`config.mk`:
```
export PLATFORM = ihp-sg13g2
export DESIGN_NAME = bartlett_scan_ctrl
export DESIGN_NICKNAME = d
export VERILOG_FILES = /design/src/rtl/bartlett_scan_ctrl.sv
export SDC_FILE = /design/constraint.sdc
export NUM_CORES = 1
export LEC_CHECK = 0
export ABC_AREA = 1
export BUFFER_PORTS_ARGS = -buffer_cell sg13g2_buf_2
export CORE_MARGIN = 20
export CORE_UTILIZATION = 54
export DETAILED_ROUTE_END_ITERATION = 8
export PLACE_DENSITY = 0.8
export SYNTH_ARGS = -nofsm -noshare
export SYNTH_HDL_FRONTEND = slang
export SYNTH_SLANG_ARGS = --single-unit
```
`constraint.sdc`:
```
create_clock -name clk -period 1.5 [get_ports clk]
set_input_delay 0.075 -clock clk [delete_from_list [all_inputs] [get_ports clk]]
set_output_delay 0.075 -clock clk [all_outputs]
set_load 0.02 [all_outputs]
```
`src/rtl/bartlett_scan_ctrl.sv`:
```
// Bartlett DOA sweep controller: streams theta indices into the core and tracks the argmax of the returned power.
// At most MAX_OUTSTANDING thetas are in flight. Results are consumed in issue order and reported on a one-cycle done pulse.
module bartlett_scan_ctrl #(
    parameter int NUM_SIZE        = 32,
    parameter int THETA_COUNT     = 19,
    parameter int IDX_W           = $clog2(THETA_COUNT) + 1,
    parameter int MAX_OUTSTANDING = 4
) (
    input  logic                  clk,
    input  logic                  reset,
    input  logic                  start,
    output logic                  busy,
    output logic                  done,
    output logic [IDX_W-1:0]      peak_idx,
    output logic [NUM_SIZE-1:0]   peak_pow,
    output logic                  proto_err,
    output logic [IDX_W-1:0]      m_axis_theta_tdata,
    output logic                  m_axis_theta_tvalid,
    output logic                  m_axis_theta_tlast,
    output logic                  m_axis_theta_tuser,
    input  logic                  m_axis_theta_tready,
    input  logic [2*NUM_SIZE-1:0] s_axis_p_tdata,
    input  logic                  s_axis_p_tvalid,
    input  logic                  s_axis_p_tlast,
    input  logic                  s_axis_p_tuser,
    output logic                  s_axis_p_tready
);
    localparam int OUT_W = $clog2(MAX_OUTSTANDING + 1);
    localparam logic [IDX_W-1:0] LAST_IDX = IDX_W'(THETA_COUNT - 1);
    localparam logic [OUT_W-1:0] MAX_OUT  = OUT_W'(MAX_OUTSTANDING);

    typedef enum logic [1:0] {IDLE, SWEEP, DRAIN, DONE} state_t;

    state_t              state;
    logic [IDX_W-1:0]    issue_cnt;
    logic [IDX_W-1:0]    recv_cnt;
    logic [OUT_W-1:0]    outstanding;
    logic                theta_hs;
    logic                res_hs;
    logic                res_is_last;
    logic [NUM_SIZE-1:0] res_pow;
    logic                unused_inputs;

    // Issue stalls only on credit; tvalid cannot fall before its handshake because credit
    // only shrinks on a theta handshake.
    assign m_axis_theta_tvalid = (state == SWEEP) && (outstanding < MAX_OUT);
    assign m_axis_theta_tdata  = issue_cnt;
    assign m_axis_theta_tlast  = m_axis_theta_tvalid && (issue_cnt == LAST_IDX);
    assign m_axis_theta_tuser  = m_axis_theta_tvalid && (issue_cnt == '0);

    // With nothing in flight there is no result we could legitimately accept.
    assign s_axis_p_tready = ((state == SWEEP) || (state == DRAIN)) && (outstanding != '0);

    assign theta_hs    = m_axis_theta_tvalid && m_axis_theta_tready;
    assign res_hs      = s_axis_p_tvalid && s_axis_p_tready;
    assign res_is_last = (recv_cnt == LAST_IDX);
    assign res_pow     = s_axis_p_tdata[NUM_SIZE-1:0];

    assign unused_inputs = ^{s_axis_p_tuser, s_axis_p_tdata[2*NUM_SIZE-1:NUM_SIZE]};

    always_ff @(posedge clk) begin
        if (reset) begin
            state       <= IDLE;
            busy        <= 1'b0;
            done        <= 1'b0;
            peak_idx    <= '0;
            peak_pow    <= '0;
            proto_err   <= 1'b0;
            issue_cnt   <= '0;
            recv_cnt    <= '0;
            outstanding <= '0;
        end else begin
            done <= 1'b0;

            case (state)
                IDLE: begin
                    if (start) begin
                        state       <= SWEEP;
                        busy        <= 1'b1;
                        proto_err   <= 1'b0;
                        peak_pow    <= '0;
                        issue_cnt   <= '0;
                        recv_cnt    <= '0;
                        outstanding <= '0;
                    end
                end
                SWEEP: begin
                    if (theta_hs && (issue_cnt == LAST_IDX)) begin
                        state <= DRAIN;
                    end
                end
                DRAIN: begin
                    if (res_hs && res_is_last) begin
                        state <= DONE;
                        done  <= 1'b1;
                        busy  <= 1'b0;
                    end
                end
                DONE: begin
                    state <= IDLE;
                end
                default: begin
                    state <= IDLE;
                end
            endcase

            // Handshakes are impossible in IDLE, so these never fight the start-time clears.
            if (theta_hs) begin
                issue_cnt <= issue_cnt + 1'b1;
            end

            case ({theta_hs, res_hs})
                2'b10:   outstanding <= outstanding + 1'b1;
                2'b01:   outstanding <= outstanding - 1'b1;
                default: outstanding <= outstanding;
            endcase

            if (res_hs) begin
                recv_cnt <= recv_cnt + 1'b1;
                // Strict compare keeps the lowest index on ties.
                if ((recv_cnt == '0) || (res_pow > peak_pow)) begin
                    peak_pow <= res_pow;
                    peak_idx <= recv_cnt;
                end
                if (s_axis_p_tlast != res_is_last) begin
                    proto_err <= 1'b1;
                end
            end
        end
    end

endmodule

```
### Word-level counts from Yosys, hierarchy flattened

Cells that the tools add are included.

| word-level totals | value |
|---|---|
| output and inout bits | 51 |
| register bits after elaboration | 58 |

| cells by class | value |
|---|---|
| add/subtract/negate cells | 4 |
| bitwise logic cells | 1 |
| reductions and logical operators | 26 |
| equality and inequality tests | 11 |
| $lt $le $gt $ge | 2 |
| muxes and demuxes | 21 |

Operators by type and width:

| operator | number |
|---|---|
| $mux 32 | 4 |
| $gt 32x32->1 | 1 |
| $mux 6 | 4 |
| $add 6x1->6 const B | 2 |
| $eq 6x5->1 const B | 2 |
| $logic_not 6->1 | 2 |
| $reduce_bool 2->1 | 6 |
| $logic_and 1x1->1 | 8 |
| $pmux 2 s4 | 1 |
| $mux 1 | 7 |
| $eq 2x2->1 const B | 3 |
| $mux 2 | 3 |
| $pmux 3 s2 | 1 |
| $reduce_and 2->1 | 3 |
| $reduce_and 3->1 | 2 |
| $eq 2x1->1 const B | 2 |
| $ne 2x1->1 const B | 2 |
| $add 3x1->3 const B | 1 |
| $lt 3x3->1 const B | 1 |
| $reduce_bool 3->1 | 1 |
| $sub 3x1->3 const B | 1 |
| $logic_not 2->1 | 1 |
| $logic_or 1x1->1 | 2 |
| $ne 2x2->1 const B | 1 |
| other kinds (4) | 4 |

### Longest topological paths before layout

Gate-level depths: netlist of the first run.

| depth | value |
|---|---|
| depth after elaboration | 7 |
| depth in mapped cells | 20 |
| depth with buffers taken out | 18 |

### Worst setup path after synthesis of the first run

Ideal clock, no wire load.

| timing | value |
|---|---|
| path type | reg2reg |
| from | register peak_pow[14] |
| to | register peak_pow[11] |
| buffers on the path | 2 |
| arrival | 1.319 ns |
| setup slack | 0.061 ns |
| cell stages (with the launch flop) | 16 |
| clock period less this slack | 1.439 ns |
| data required time | 1.381 ns |
| cell sequence | dfrbpq_1 xnor2_1 nand3_1 nor2_2 nor2b_2 nand2_1 nand2_1 nand2_2 nand2_2 nand2_2 nand2_2 buf_8 nand2_2 buf_8 nand2_2 nor2b_2 |

| on the way | value |
|---|---|
| longest elaborated chain between the ends | 4 |

RTL lines:

| item | RTL line | text |
|---|---|---|
| start: declaration | 15 | `output logic [NUM_SIZE-1:0] peak_pow,` |
| start signal: assignment | 122 | `peak_pow <= res_pow;` |
| $gt 32x32->1 | 121 | `if ((recv_cnt == '0) \|\| (res_pow > peak_pow)) begin` |
| $logic_or 1x1->1 | 121 |  |
| $mux 32 | 121 |  |
| $mux 32 | 118 | `if (res_hs) begin` |

No other way between the ends.
A chain may end at the register's enable or synchronous reset.

### Worst setup path in the final report of the first run

| timing | value |
|---|---|
| from | register peak_pow[15] |
| to | register peak_pow[17] |

The elaborated chain is that of the path after synthesis.

==> impl_results.md, run 1 <==
- Status: finished with violations
- Violated checks: fanout limit, setup timing
- Min-delay src: s_axis_p_tdata[1]
- Worst hold path depth: 5
- Clk pwr share: a little under a quarter
- Post-Syn Instances: roughly 560
- Max-fanout violation count: 1
- Worst path arrival time: about 1.7 ns
- Reg2reg path depth: 17
- Final min period: around 1.5 ns
- Starting DRC count in detailed routing: 312
- Mean area per synthesized cell: roughly 13 um2
- Worst Setup End Kind: flop
- Post-Layout Cell Count: 777
- Clock transition at path regs: around 0.030 ns
- Max Buffers Root-to-Sink: 2
- Cell count after placement: approximately 730
- Internal power: between 0.003 and 0.004 W
- Initial antenna violation count: 0
- CP max FO: 4
- Die area: roughly 24000 um2
- Gr ovfl total: 0
- Initial cell density of the core: ~57%
- Worst-Margin Slew: about 0.24 ns
- Leakage power: roughly 260 nW
- Hold path endpoint: peak_pow[1]$_SDFF_PP0_
- Routability cong.: about 0.53
- DP HPWL: roughly 12000 um
- DRC: 0
- Core area: between 10000 and 15000 um2
- CTS H-tree depth: 4
- Synth unique cells: 31
- Most instantiated cells after synthesis: 137 x nand2_1, 69 x inv_1, 58 x dfrbpq_1
- Pins Over Slew Limit: 0
- Die width: between 150 and 200 um
- Multiplexer area fraction after synthesis: 0%
- Well tap count: 0
- Routed wire length per instance: approximately 20 um
- R2r setup slk: -0.02 ns
- Endpoints failing setup: 13
- TritonCTS clock tree: built
- Fin nets: between 800 and 900
- Xor and xnor area share after synthesis: less than 1%
- Ys Warns: 1
- Area Overhead vs Synth: 30.2%
- Rows: 29
- Period utilization: 101%
- Main combinational cell family by area after synthesis: simple AND/OR/NAND/NOR gates
- Yosys top cell area share: between 30% and 40%
- Filler instances: between 600 and 700
- Skew-Pair Late Insertion Delay: 0.33 ns
- Layout Skew: 0.00350 ns
- Buffers on Ports: 88
- Switch Pwr: ~0.0015 W
- DRT Pass-1 Iters: 4
- Top_reg_cell synth: dfrbpq_1
- FMAX: ~660 MHz
- Routed Antenna Nets: 0
- Placed cell area: between 8000 and 9000 um2
- R2r startpoint: peak_pow[15]$_SDFF_PP0_
- Vias per inst: between 5 and 6
- Largest net degree at the start of global routing: 17
- Rel. slew slack: 90.3%
- Unrepaired setup endpoints after global routing: true
- Final instance area: approximately 9400 um2
- N_diodes: 0
- Switching share of total power: 27.5%
- Post-synthesis cell area: about 7200 um2
- Ports: between 100 and 150
- Final Hold Viols: 0
- Max-cap viol count: 0
- Max VDD drop: 9860 uV
- Number of buffers created by CTS: 17
- Post-synth top area cell: dfrbpq_1
- Seq pwr share: 46.5%
- CP Class: reg -> reg
- # clock sinks: between 50 and 60
- Logic pwr share: 30.4%
- Routed wire length: ~15000 um
- Vias: just over 4000
- Top-count cell post-synth: nand2_1
- Synth area leaders: dfrbpq_1 40%, nand2_1 14%, nand2_2 6.2%, nor2b_2 5.8%, nand3_1 5.3%
- Die Y: 155 um
- Startpoint types: flop
- Global-route wire length before repair: 24100 um
- Vias in the first global route: around 4000
- Simple logic cell fraction of the synthesized area: between 40% and 50%
- PD cells: 587 nW/um2
- Post-synthesis compound-gate area fraction: 9.05%
- Share of layout cells above drive strength 1: 30.2%
- Sequential area share after synthesis: around 40%
- Clock root buffer: buf_4
- Req. time, crit path: 1.70 ns
- Worst hold path type: in -> reg
- Final WS setup: -0.0196 ns
- Gr usage total: under 10%
- Post-synthesis register bit count: 58
- Reg-to-reg endpoint: peak_pow[17]$_SDFF_PP0_
==> logic make-up (layout without fill, tap and decap cells) <==
logic type             Yosys count  in the layout
buffers and inverters           98            255
AO/OA/AOI/OAI                   65             65
XOR/XNOR                         3              3
AND/OR/NAND/NOR                338            338
other                            1             58
flip-flops                      58             58
==> what timing repair did <==
item	CTS	global route
hold endpoints to repair	6	0
resized for setup	7	30
setup endpoints to repair	35	46
setup buffers	3	17
hold buffers	6	0
pin swaps	2	13
==> per-stage QoR <==
stage | hold WS [ns] | power (W) | utilization, % | TNS (ns) | setup WS, ns
2_1_floorplan | 0.234 | 0.00365 | - | 0 | 0.0614
3_3_place_gp | 0.290 | 0.00406 | 67.5 | 0 | 0.0252
3_5_place_dp | 0.299 | 0.00412 | 67.5 | -0.340 | -0.0235
4_1_cts | 0.0135 | 0.00543 | 72.0 | -0.000678 | -0.000678
5_1_grt | 0.0198 | 0.00579 | 74.2 | -3.37 | -0.105
6_report | 0.0273 | 0.00550 | 74.2 | -0.0974 | -0.0196
==> routing by layer <==
metal | wire, um | share of wire (%) | global-route usage, % | vias to the layer above
Metal1 | - | - | - | 2173
Metal2 | 8410 | 55 | 23.0 | 1766
Metal3 | 6310 | 41 | 12.9 | 106
Metal4 | 540 | 3.5 | 0.0574 | 5
Metal5 | 40 | 0.26 | 0 | -
==> worst max-delay path by stage <==
| stage | startpoint | to | slack (ns) | cells after the start |
|---|---|---|---|---|
| final | peak_pow[15]$_SDFF_PP0_ | peak_pow[17]$_SDFF_PP0_ | -0.02 | 17 |
| after global routing | peak_pow[10]$_SDFF_PP0_ | peak_idx[1]$_SDFFE_PP0P_ | -0.10 | 16 |
| after CTS | peak_pow[11]$_SDFF_PP0_ | peak_pow[12]$_SDFF_PP0_ | -0.0007 | 17 |
| after detailed placement | peak_pow[12]$_SDFF_PP0_ | peak_pow[12]$_SDFF_PP0_ | -0.02 | 16 |
| after global placement | peak_pow[13]$_SDFF_PP0_ | peak_pow[9]$_SDFF_PP0_ | 0.03 | 14 |
| after floorplan | peak_pow[14]$_SDFF_PP0_ | peak_pow[11]$_SDFF_PP0_ | 0.06 | 15 |
==> cell usage in the layout, fill, tap and decap left out <==
cell type	instances
nand4_1	1
buf_8	24
inv_4	1
buf_2	95
inv_1	75
dlygate4sd3_1	6
a21oi_1	22
a22oi_1	9
nor4_1	4
dfrbpq_1	48
nor2b_2	33
xnor2_1	1
nor3_1	4
a21oi_2	2
a221oi_1	7
tiehi	58
dfrbpq_2	10
nor2_2	11
buf_4	5
nand3b_1	1
a21o_1	2
buf_1	42
nor2b_1	6
o21ai_1	23
nand3_1	42
nand2b_2	2
inv_2	7
and3_1	2
nor3_2	1
xor2_1	2
nand2b_1	11
nand2_1	134
nor2_1	42
nand2_2	44
==> sequential cells by signal, indices dropped and copies added (netlist names) <==
register,count
done,1
peak_idx,6
m_axis_theta_tdata,6
proto_err,1
outstanding,3
state,2
recv_cnt,6
busy,1
peak_pow,32
==> critical path: stages (launching register included) <==
cell and delay, ns:
dfrbpq_2 0.20, inv_1 0.04, a22oi_1 0.10, nand2_1 0.09
nor2_2 0.10, nor2b_2 0.15, nand2_2 0.06, nand2_1 0.04
nand2_2 0.05, nand2_2 0.03, nand2_2 0.06, nand2_2 0.07
nand2_2 0.07, buf_4 0.10, buf_2 0.08, nand2_1 0.04
nand2_1 0.05, nor2b_1 0.06
==> area by class of cell <==
type / count / area, um2 / share of cell area (%)
clock inverter: 6 / 32.7 / 0.349
clock buffer: 17 / 392 / 4.19
sequential: 58 / 2860 / 30.5
inverter: 77 / 437 / 4.67
tie: 58 / 421 / 4.50
multi-input combinational: 406 / 3710 / 39.6
timing repair buffer: 155 / 1510 / 16.1
==> power by group through the flow <==
| stage | Combinational (W) | Clock, W | Sequential [W] |
|---|---|---|---|
| floorplan | 0.00101 | 0 | 0.00264 |
| global placement | 0.00150 | 0 | 0.00255 |
| detailed placement | 0.00155 | 0 | 0.00257 |
| CTS | 0.00158 | 0.00130 | 0.00255 |
| global route | 0.00184 | 0.00137 | 0.00258 |
| finish | 0.00167 | 0.00127 | 0.00256 |
Note: power is estimated with default switching activity, not from simulation.
==> run 2: changes to the inputs <==
--- a/config.mk
+++ b/config.mk
@@ -11,6 +11,7 @@
 export CORE_UTILIZATION = 54
 export DETAILED_ROUTE_END_ITERATION = 8
 export PLACE_DENSITY = 0.8
+export RECOVER_POWER = 25
 export SYNTH_ARGS = -nofsm -noshare
 export SYNTH_HDL_FRONTEND = slang
 export SYNTH_SLANG_ARGS = --single-unit
==> impl_results.md, run 2 (synthesized netlist as in run 1, its figures left out) <==
- Status: finished with violations
- Violated checks: fanout limit, setup timing
- DRT Pass-1 Iters: 4 (unchanged)
- Clock transition at path regs: 0.03 ns (about the same)
- FMAX: 658 MHz (about the same)
- Layout Skew: 0.00497 ns (+0.00147 ns)
- Initial cell density of the core: 57.0% (unchanged)
- Worst-Margin Slew: 0.248 ns (+0.00387 ns)
- Max VDD drop: 10400 uV (+5.3%)
- CP Class: reg -> reg
- WL Metal2: 8310 um (-1.2%)
- Req. time, crit path: 1.70 ns (about the same)
- Reg with most FFs: peak_pow
- Most common cell after layout, fill and taps aside: nand2_1
- Endpoints failing setup: 9 (-4)
- Final WS setup: -0.0199 ns (-0.000320 ns)
- Largest net degree at the start of global routing: 17 (unchanged)
- Fin nets: 844 (unchanged)
- Core area: 12600 um2 (unchanged)
- Well tap count: 0 (unchanged)
- Tot Pwr: 0.00549 W (-0.28%)
- Gr usage total: 8.69% (unchanged)
- Post-layout util: 73.9% (-0.23 points)
- Startpoint types: flop
- WL Metal4: 632 um (+17%)
- Number of buffers created by CTS: 17 (unchanged)
- Vias: 4079 (+0.72%)
- Gr ovfl total: 0 (unchanged)
- Die width: 155 um (unchanged)
- Final min period: 1.52 ns (+0.000320 ns)
- Global-route wire length before repair: 24100 um (unchanged)
- Buffers on Ports: 88 (unchanged)
- Vias per inst: 5.25 (+0.72%)
- Ports: 122 (unchanged)
- Unrepaired setup endpoints after global routing: true
- CTS H-tree depth: 4 (unchanged)
- Max reg flops: 32 (unchanged)
- Rows: 29 (unchanged)
- Max-fanout violation count: 1 (unchanged)
- Initial antenna violation count: 0 (unchanged)
- Rel. slew slack: 90.1% (-0.15 points)
- Die Y: 155 um (unchanged)
- # clock sinks: 58 (unchanged)
- Routability cong.: 0.525 (unchanged)
- Vias in the first global route: 3967 (unchanged)
- Worst path arrival time: 1.72 ns (about the same)
- Leakage power: 258 nW (about the same)
- Share of layout cells above drive strength 1: 28.2% (-2.1 points)
- N_diodes: 0 (unchanged)
- Most frequent cells in the layout: 134 x nand2_1, 79 x buf_2, 75 x inv_1
- WL Metal3: 6340 um (+0.48%)
- Worst Setup End Kind: flop
- Routed wire length: 15300 um (about the same)
- Routed Antenna Nets: 0 (unchanged)
- Setup_tns: -0.0481 ns (+0.0493 ns)
- Die area: 24200 um2 (unchanged)
- Pins Over Slew Limit: 0 (unchanged)
- Final Hold Viols: 0 (unchanged)
- Max Buffers Root-to-Sink: 2 (unchanged)
- Period utilization: 101% (about the same)
- PD cells: 588 nW/um2 (about the same)
- Starting DRC count in detailed routing: 317 (+1.6%)
- Skew-Pair Late Insertion Delay: 0.33 ns (about the same)
- DRC: 0 (unchanged)
- Max-cap viol count: 0 (unchanged)
- CP max FO: 4 (unchanged)
- Worst hold path type: in -> reg
- DP HPWL: 12100 um (unchanged)
- Routed wire length per instance: 19.7 um (about the same)
- Clock root buffer: buf_4
- Area Overhead vs Synth: 29.8%
- TritonCTS clock tree: built
run 2: cell count changes in the layout (fill, tap and decap cells not counted):
cell	delta
buf_1	+16
buf_2	-16
run 2: layer usage:
layer	share of wire [%]	up-vias	track usage, %
Metal5	0.11	-	0
Metal4	4.1	2	0.0574
Metal3	41	109	12.9
Metal2	54	1793	23.0
Metal1	-	2175	-
run 2: cell type report:
| cell class | instances | area (um2) |
|---|---|---|
| clock buffers | 17 | 392 |
| repair buffers | 155 | 1480 |
| clock inverters | 6 | 32.7 |
| inverters | 77 | 437 |
| flip-flops and latches | 58 | 2860 |
| fillers | 638 | 3290 |
| tie cells | 58 | 421 |
| multi-input cells | 406 | 3710 |
run 2: critical path, stage by stage (launching register included):
cell and delay [ns]:
dfrbpq_2 0.20, inv_1 0.04, a22oi_1 0.10, nand2_1 0.09, nor2_2 0.10, nor2b_2 0.15, nand2_2 0.06, nand2_1 0.04
nand2_2 0.05, nand2_2 0.03, nand2_2 0.06, nand2_2 0.07, nand2_2 0.07, buf_4 0.09, buf_2 0.08, nand2_1 0.04
nand2_1 0.05, nor2b_1 0.07
run 2: per-stage QoR:
step	cell area, um2	hold slack (ns)	instances	setup WS, ns
after detailed placement	8520	0.299	728	-0.0235
after CTS	9090	0.0135	760	-0.000678
after global routing	9340	0.0198	777	-0.105
final	9340	0.0264	777	-0.0199
after global placement	8520	0.290	728	0.0252
after floorplan	7610	0.234	620	0.0614
run 2: power by group:
| part | internal (W) | switching, W | total (W) |
|---|---|---|---|
| registers | 0.00243 | 0.000126 | 0.00255 |
| clock network | 0.000813 | 0.000461 | 0.00127 |
| logic | 0.000731 | 0.000925 | 0.00166 |
run 2: worst paths after layout:
path / cells past startpoint / startpoint / to / slack, ns
setup reg to reg: 17 / peak_pow[15]$_SDFF_PP0_ / peak_pow[17]$_SDFF_PP0_ / -0.02
setup / recovery: 17 / peak_pow[15]$_SDFF_PP0_ / peak_pow[17]$_SDFF_PP0_ / -0.02
hold / removal: 5 / s_axis_p_tdata[1] / peak_pow[1]$_SDFF_PP0_ / 0.03
hold reg to reg: 1 / state[0]$_SDFFE_PP0P_ / done$_SDFF_PP0_ / 0.30
run 2: repair_timing:
| item | 4_1_cts | 5_1_grt |
|---|---|---|
| cloned | 0 | 0 |
| setup buffers | 3 | 17 |
| hold buffers | 6 | 0 |
| endpoints found under the hold margin | 6 | 0 |
| setup endpoints to repair | 35 | 46 |
| resized for setup | 7 | 30 |
| pin swaps | 2 | 13 |
==> run 3: changes to the inputs <==
==> constraint.sdc (replaced) <==
create_clock -name clk -period 1.5 [get_ports clk]
set_input_delay 0.45 -clock clk [delete_from_list [all_inputs] [get_ports clk]]
set_output_delay 0.45 -clock clk [all_outputs]
set_load 0.02 [all_outputs]
==> impl_results.md, run 3 (synthesized netlist as in run 1, its figures left out) <==
- Status: finished with violations
- Violated checks: fanout limit, setup timing
- Vias: 4182 (+2.5%)
- Final Hold Viols: 0 (unchanged)
- Die width: 155 um (unchanged)
- Multi-input gate area: 3750 um2 (+1.1%)
- N_diodes: 0 (unchanged)
- Core area: 12600 um2 (unchanged)
- Final min period: 1.51 ns (-0.0120 ns)
- Starting DRC count in detailed routing: 238 (-25%)
- Rel. slew slack: 90.1% (about the same)
- Layout Skew: 0.00757 ns (+0.00260 ns)
- Startpoint types: input port
- Endpoints failing setup: 9 (unchanged)
- Hold Slack: 0.278 ns (+0.252 ns)
- # clock sinks: 58 (unchanged)
- Clock root buffer: buf_4
- CP max FO: 5 (+1)
- Routed wire length: 15800 um (+3.3%)
- Die area: 24200 um2 (unchanged)
- Final WS setup: -0.00788 ns (+0.0120 ns)
- Worst Setup End Kind: flop
- Vias in the first global route: 4131 (+4.1%)
- Skew-Pair Late Insertion Delay: 0.33 ns (about the same)
- Number of buffers created by CTS: 17 (unchanged)
- Tot Pwr: 0.00566 W (+3.2%)
- Fin nets: 886 (+5.0%)
- WL Metal4: 810 um (+28%)
- Buffers on Ports: 88 (unchanged)
- Ports: 122 (unchanged)
- Die Y: 155 um (unchanged)
- Initial antenna violation count: 0 (unchanged)
- CP Class: in -> reg
- Global-route wire length before repair: 25100 um (+4.0%)
- DRC: 0 (unchanged)
- Unrepaired setup endpoints after global routing: true
- Worst path arrival time: 1.72 ns (about the same)
- Gr usage total: 9.00% (+0.31 points)
- TritonCTS clock tree: built
- Max-fanout violation count: 1 (unchanged)
- Share of layout cells above drive strength 1: 28.9% (+0.75 points)
- Req. time, crit path: 1.71 ns (about the same)
- Leakage power: 241 nW (-6.3%)
- Max reg flops: 32 (unchanged)
- Area Overhead vs Synth: 36.3%
- Clock transition at path regs: 0.03 ns (about the same)
- Register Area: 2860 um2 (+0.19%)
- Routed Antenna Nets: 0 (unchanged)
- DP HPWL: 12300 um (+2.0%)
- Gr ovfl total: 0 (unchanged)
- Filler instances: 578 (-9.4%)
- Routed wire length per instance: 19.3 um (-2.0%)
- Pins Over Slew Limit: 0 (unchanged)
- DRT Pass-1 Iters: 4 (unchanged)
- Well tap count: 0 (unchanged)
- FMAX: 663 MHz (+0.80%)
- WL Metal3: 6380 um (+0.71%)
- Worst-Margin Slew: 0.248 ns (+0.000383 ns)
- Max-cap viol count: 0 (unchanged)
- Most frequent cells in the layout: 128 x nand2_1, 98 x buf_1, 82 x buf_2
- Routability cong.: 0.527 (+0.36%)
- Most common cell after layout, fill and taps aside: nand2_1
- Vias per inst: 5.11 (-2.7%)
- Rows: 29 (unchanged)
- WL Metal2: 8600 um (+3.5%)
- Max Buffers Root-to-Sink: 2 (unchanged)
- Period utilization: 101% (-0.80 points)
- Reg with most FFs: peak_pow
- Initial cell density of the core: 57.0% (unchanged)
- PD cells: 578 nW/um2 (-1.7%)
- CTS H-tree depth: 4 (unchanged)
- Max VDD drop: 47100 uV (+350%)
- Largest net degree at the start of global routing: 17 (unchanged)
- Worst hold path type: in -> reg
[run 3: cell count changes in the layout (fill, tap and decap cells not counted), moves of 4 or more]
cell / previous run / this run
nand2_1: 134 / 128
buf_1: 58 / 98
nand2_2: 44 / 50
buf_8: 24 / 28
dlygate4sd3_1: 6 / 0
[run 3: layout make-up]
type	count	share of cell area, %
clock buffer	17	4.00
clock inverter	6	0.333
inverter	77	4.46
multi-input combinational	406	38.3
sequential	58	29.2
tie	58	4.29
timing repair buffer	197	19.4
[run 3: worst max-delay path, stage by stage]
cell and delay, ns:
buf_2 0.07, inv_2 0.03, nand2_1 0.05, nand3_1 0.14, buf_1 0.11, o21ai_1 0.14, a21oi_2 0.07, nand2_2 0.05
nand2_2 0.04, nand2_2 0.03, nand2_2 0.05, nand2_2 0.06, nand2_2 0.09, buf_8 0.12, buf_8 0.09, nand2_2 0.03
nor2b_2 0.09
[run 3: repair_timing]
action	CTS	global route
setup buffers	8	8
resized for setup	15	38
pin swaps	5	10
hold buffers	0	0
setup endpoints to repair	18	42
[run 3: per-layer routing]
| metal | track usage, % | share of wire, % | up-vias |
|---|---|---|---|
| Metal1 | - | - | 2252 |
| Metal4 | 0.249 | 5.1 | 0 |
| Metal3 | 12.9 | 40 | 140 |
| Metal5 | 0 | 0 | - |
| Metal2 | 24.3 | 54 | 1790 |
[run 3: path summary, 6_finish.rpt]
| kind | from | end | slack, ns | cells past startpoint |
|---|---|---|---|---|
| max | s_axis_p_tdata[15] | peak_pow[26]$_SDFF_PP0_ | -0.008 | 17 |
| min | reset | m_axis_theta_tdata[2]$_SDFFE_PP0P_ | 0.28 | 2 |
| max reg2reg | peak_pow[14]$_SDFF_PP0_ | peak_pow[26]$_SDFF_PP0_ | 0.01 | 15 |
| min reg2reg | peak_idx[4]$_SDFFE_PP0P_ | peak_idx[4]$_SDFFE_PP0P_ | 0.31 | 2 |
[run 3: power by group]
| group | total (W) | internal [W] | switching, W |
|---|---|---|---|
| Sequential | 0.00255 | 0.00243 | 0.000125 |
| Clock | 0.00129 | 0.000814 | 0.000479 |
| Combinational | 0.00182 | 0.000844 | 0.000974 |
| Total | 0.00566 | 0.00409 | 0.00158 |
[run 3: through the flow]
step	area [um2]	TNS [ns]	util [%]	std cells	worst slack (ns)
after floorplan	7610	-3.27	-	620	-0.102
after global placement	8950	-9.60	70.9	780	-0.269
after detailed placement	8950	-11.98	70.9	780	-0.368
after CTS	9520	-0.00695	75.4	811	-0.00392
after global routing	9800	-3.57	77.6	819	-0.111
final	9800	-0.0355	77.6	819	-0.00788
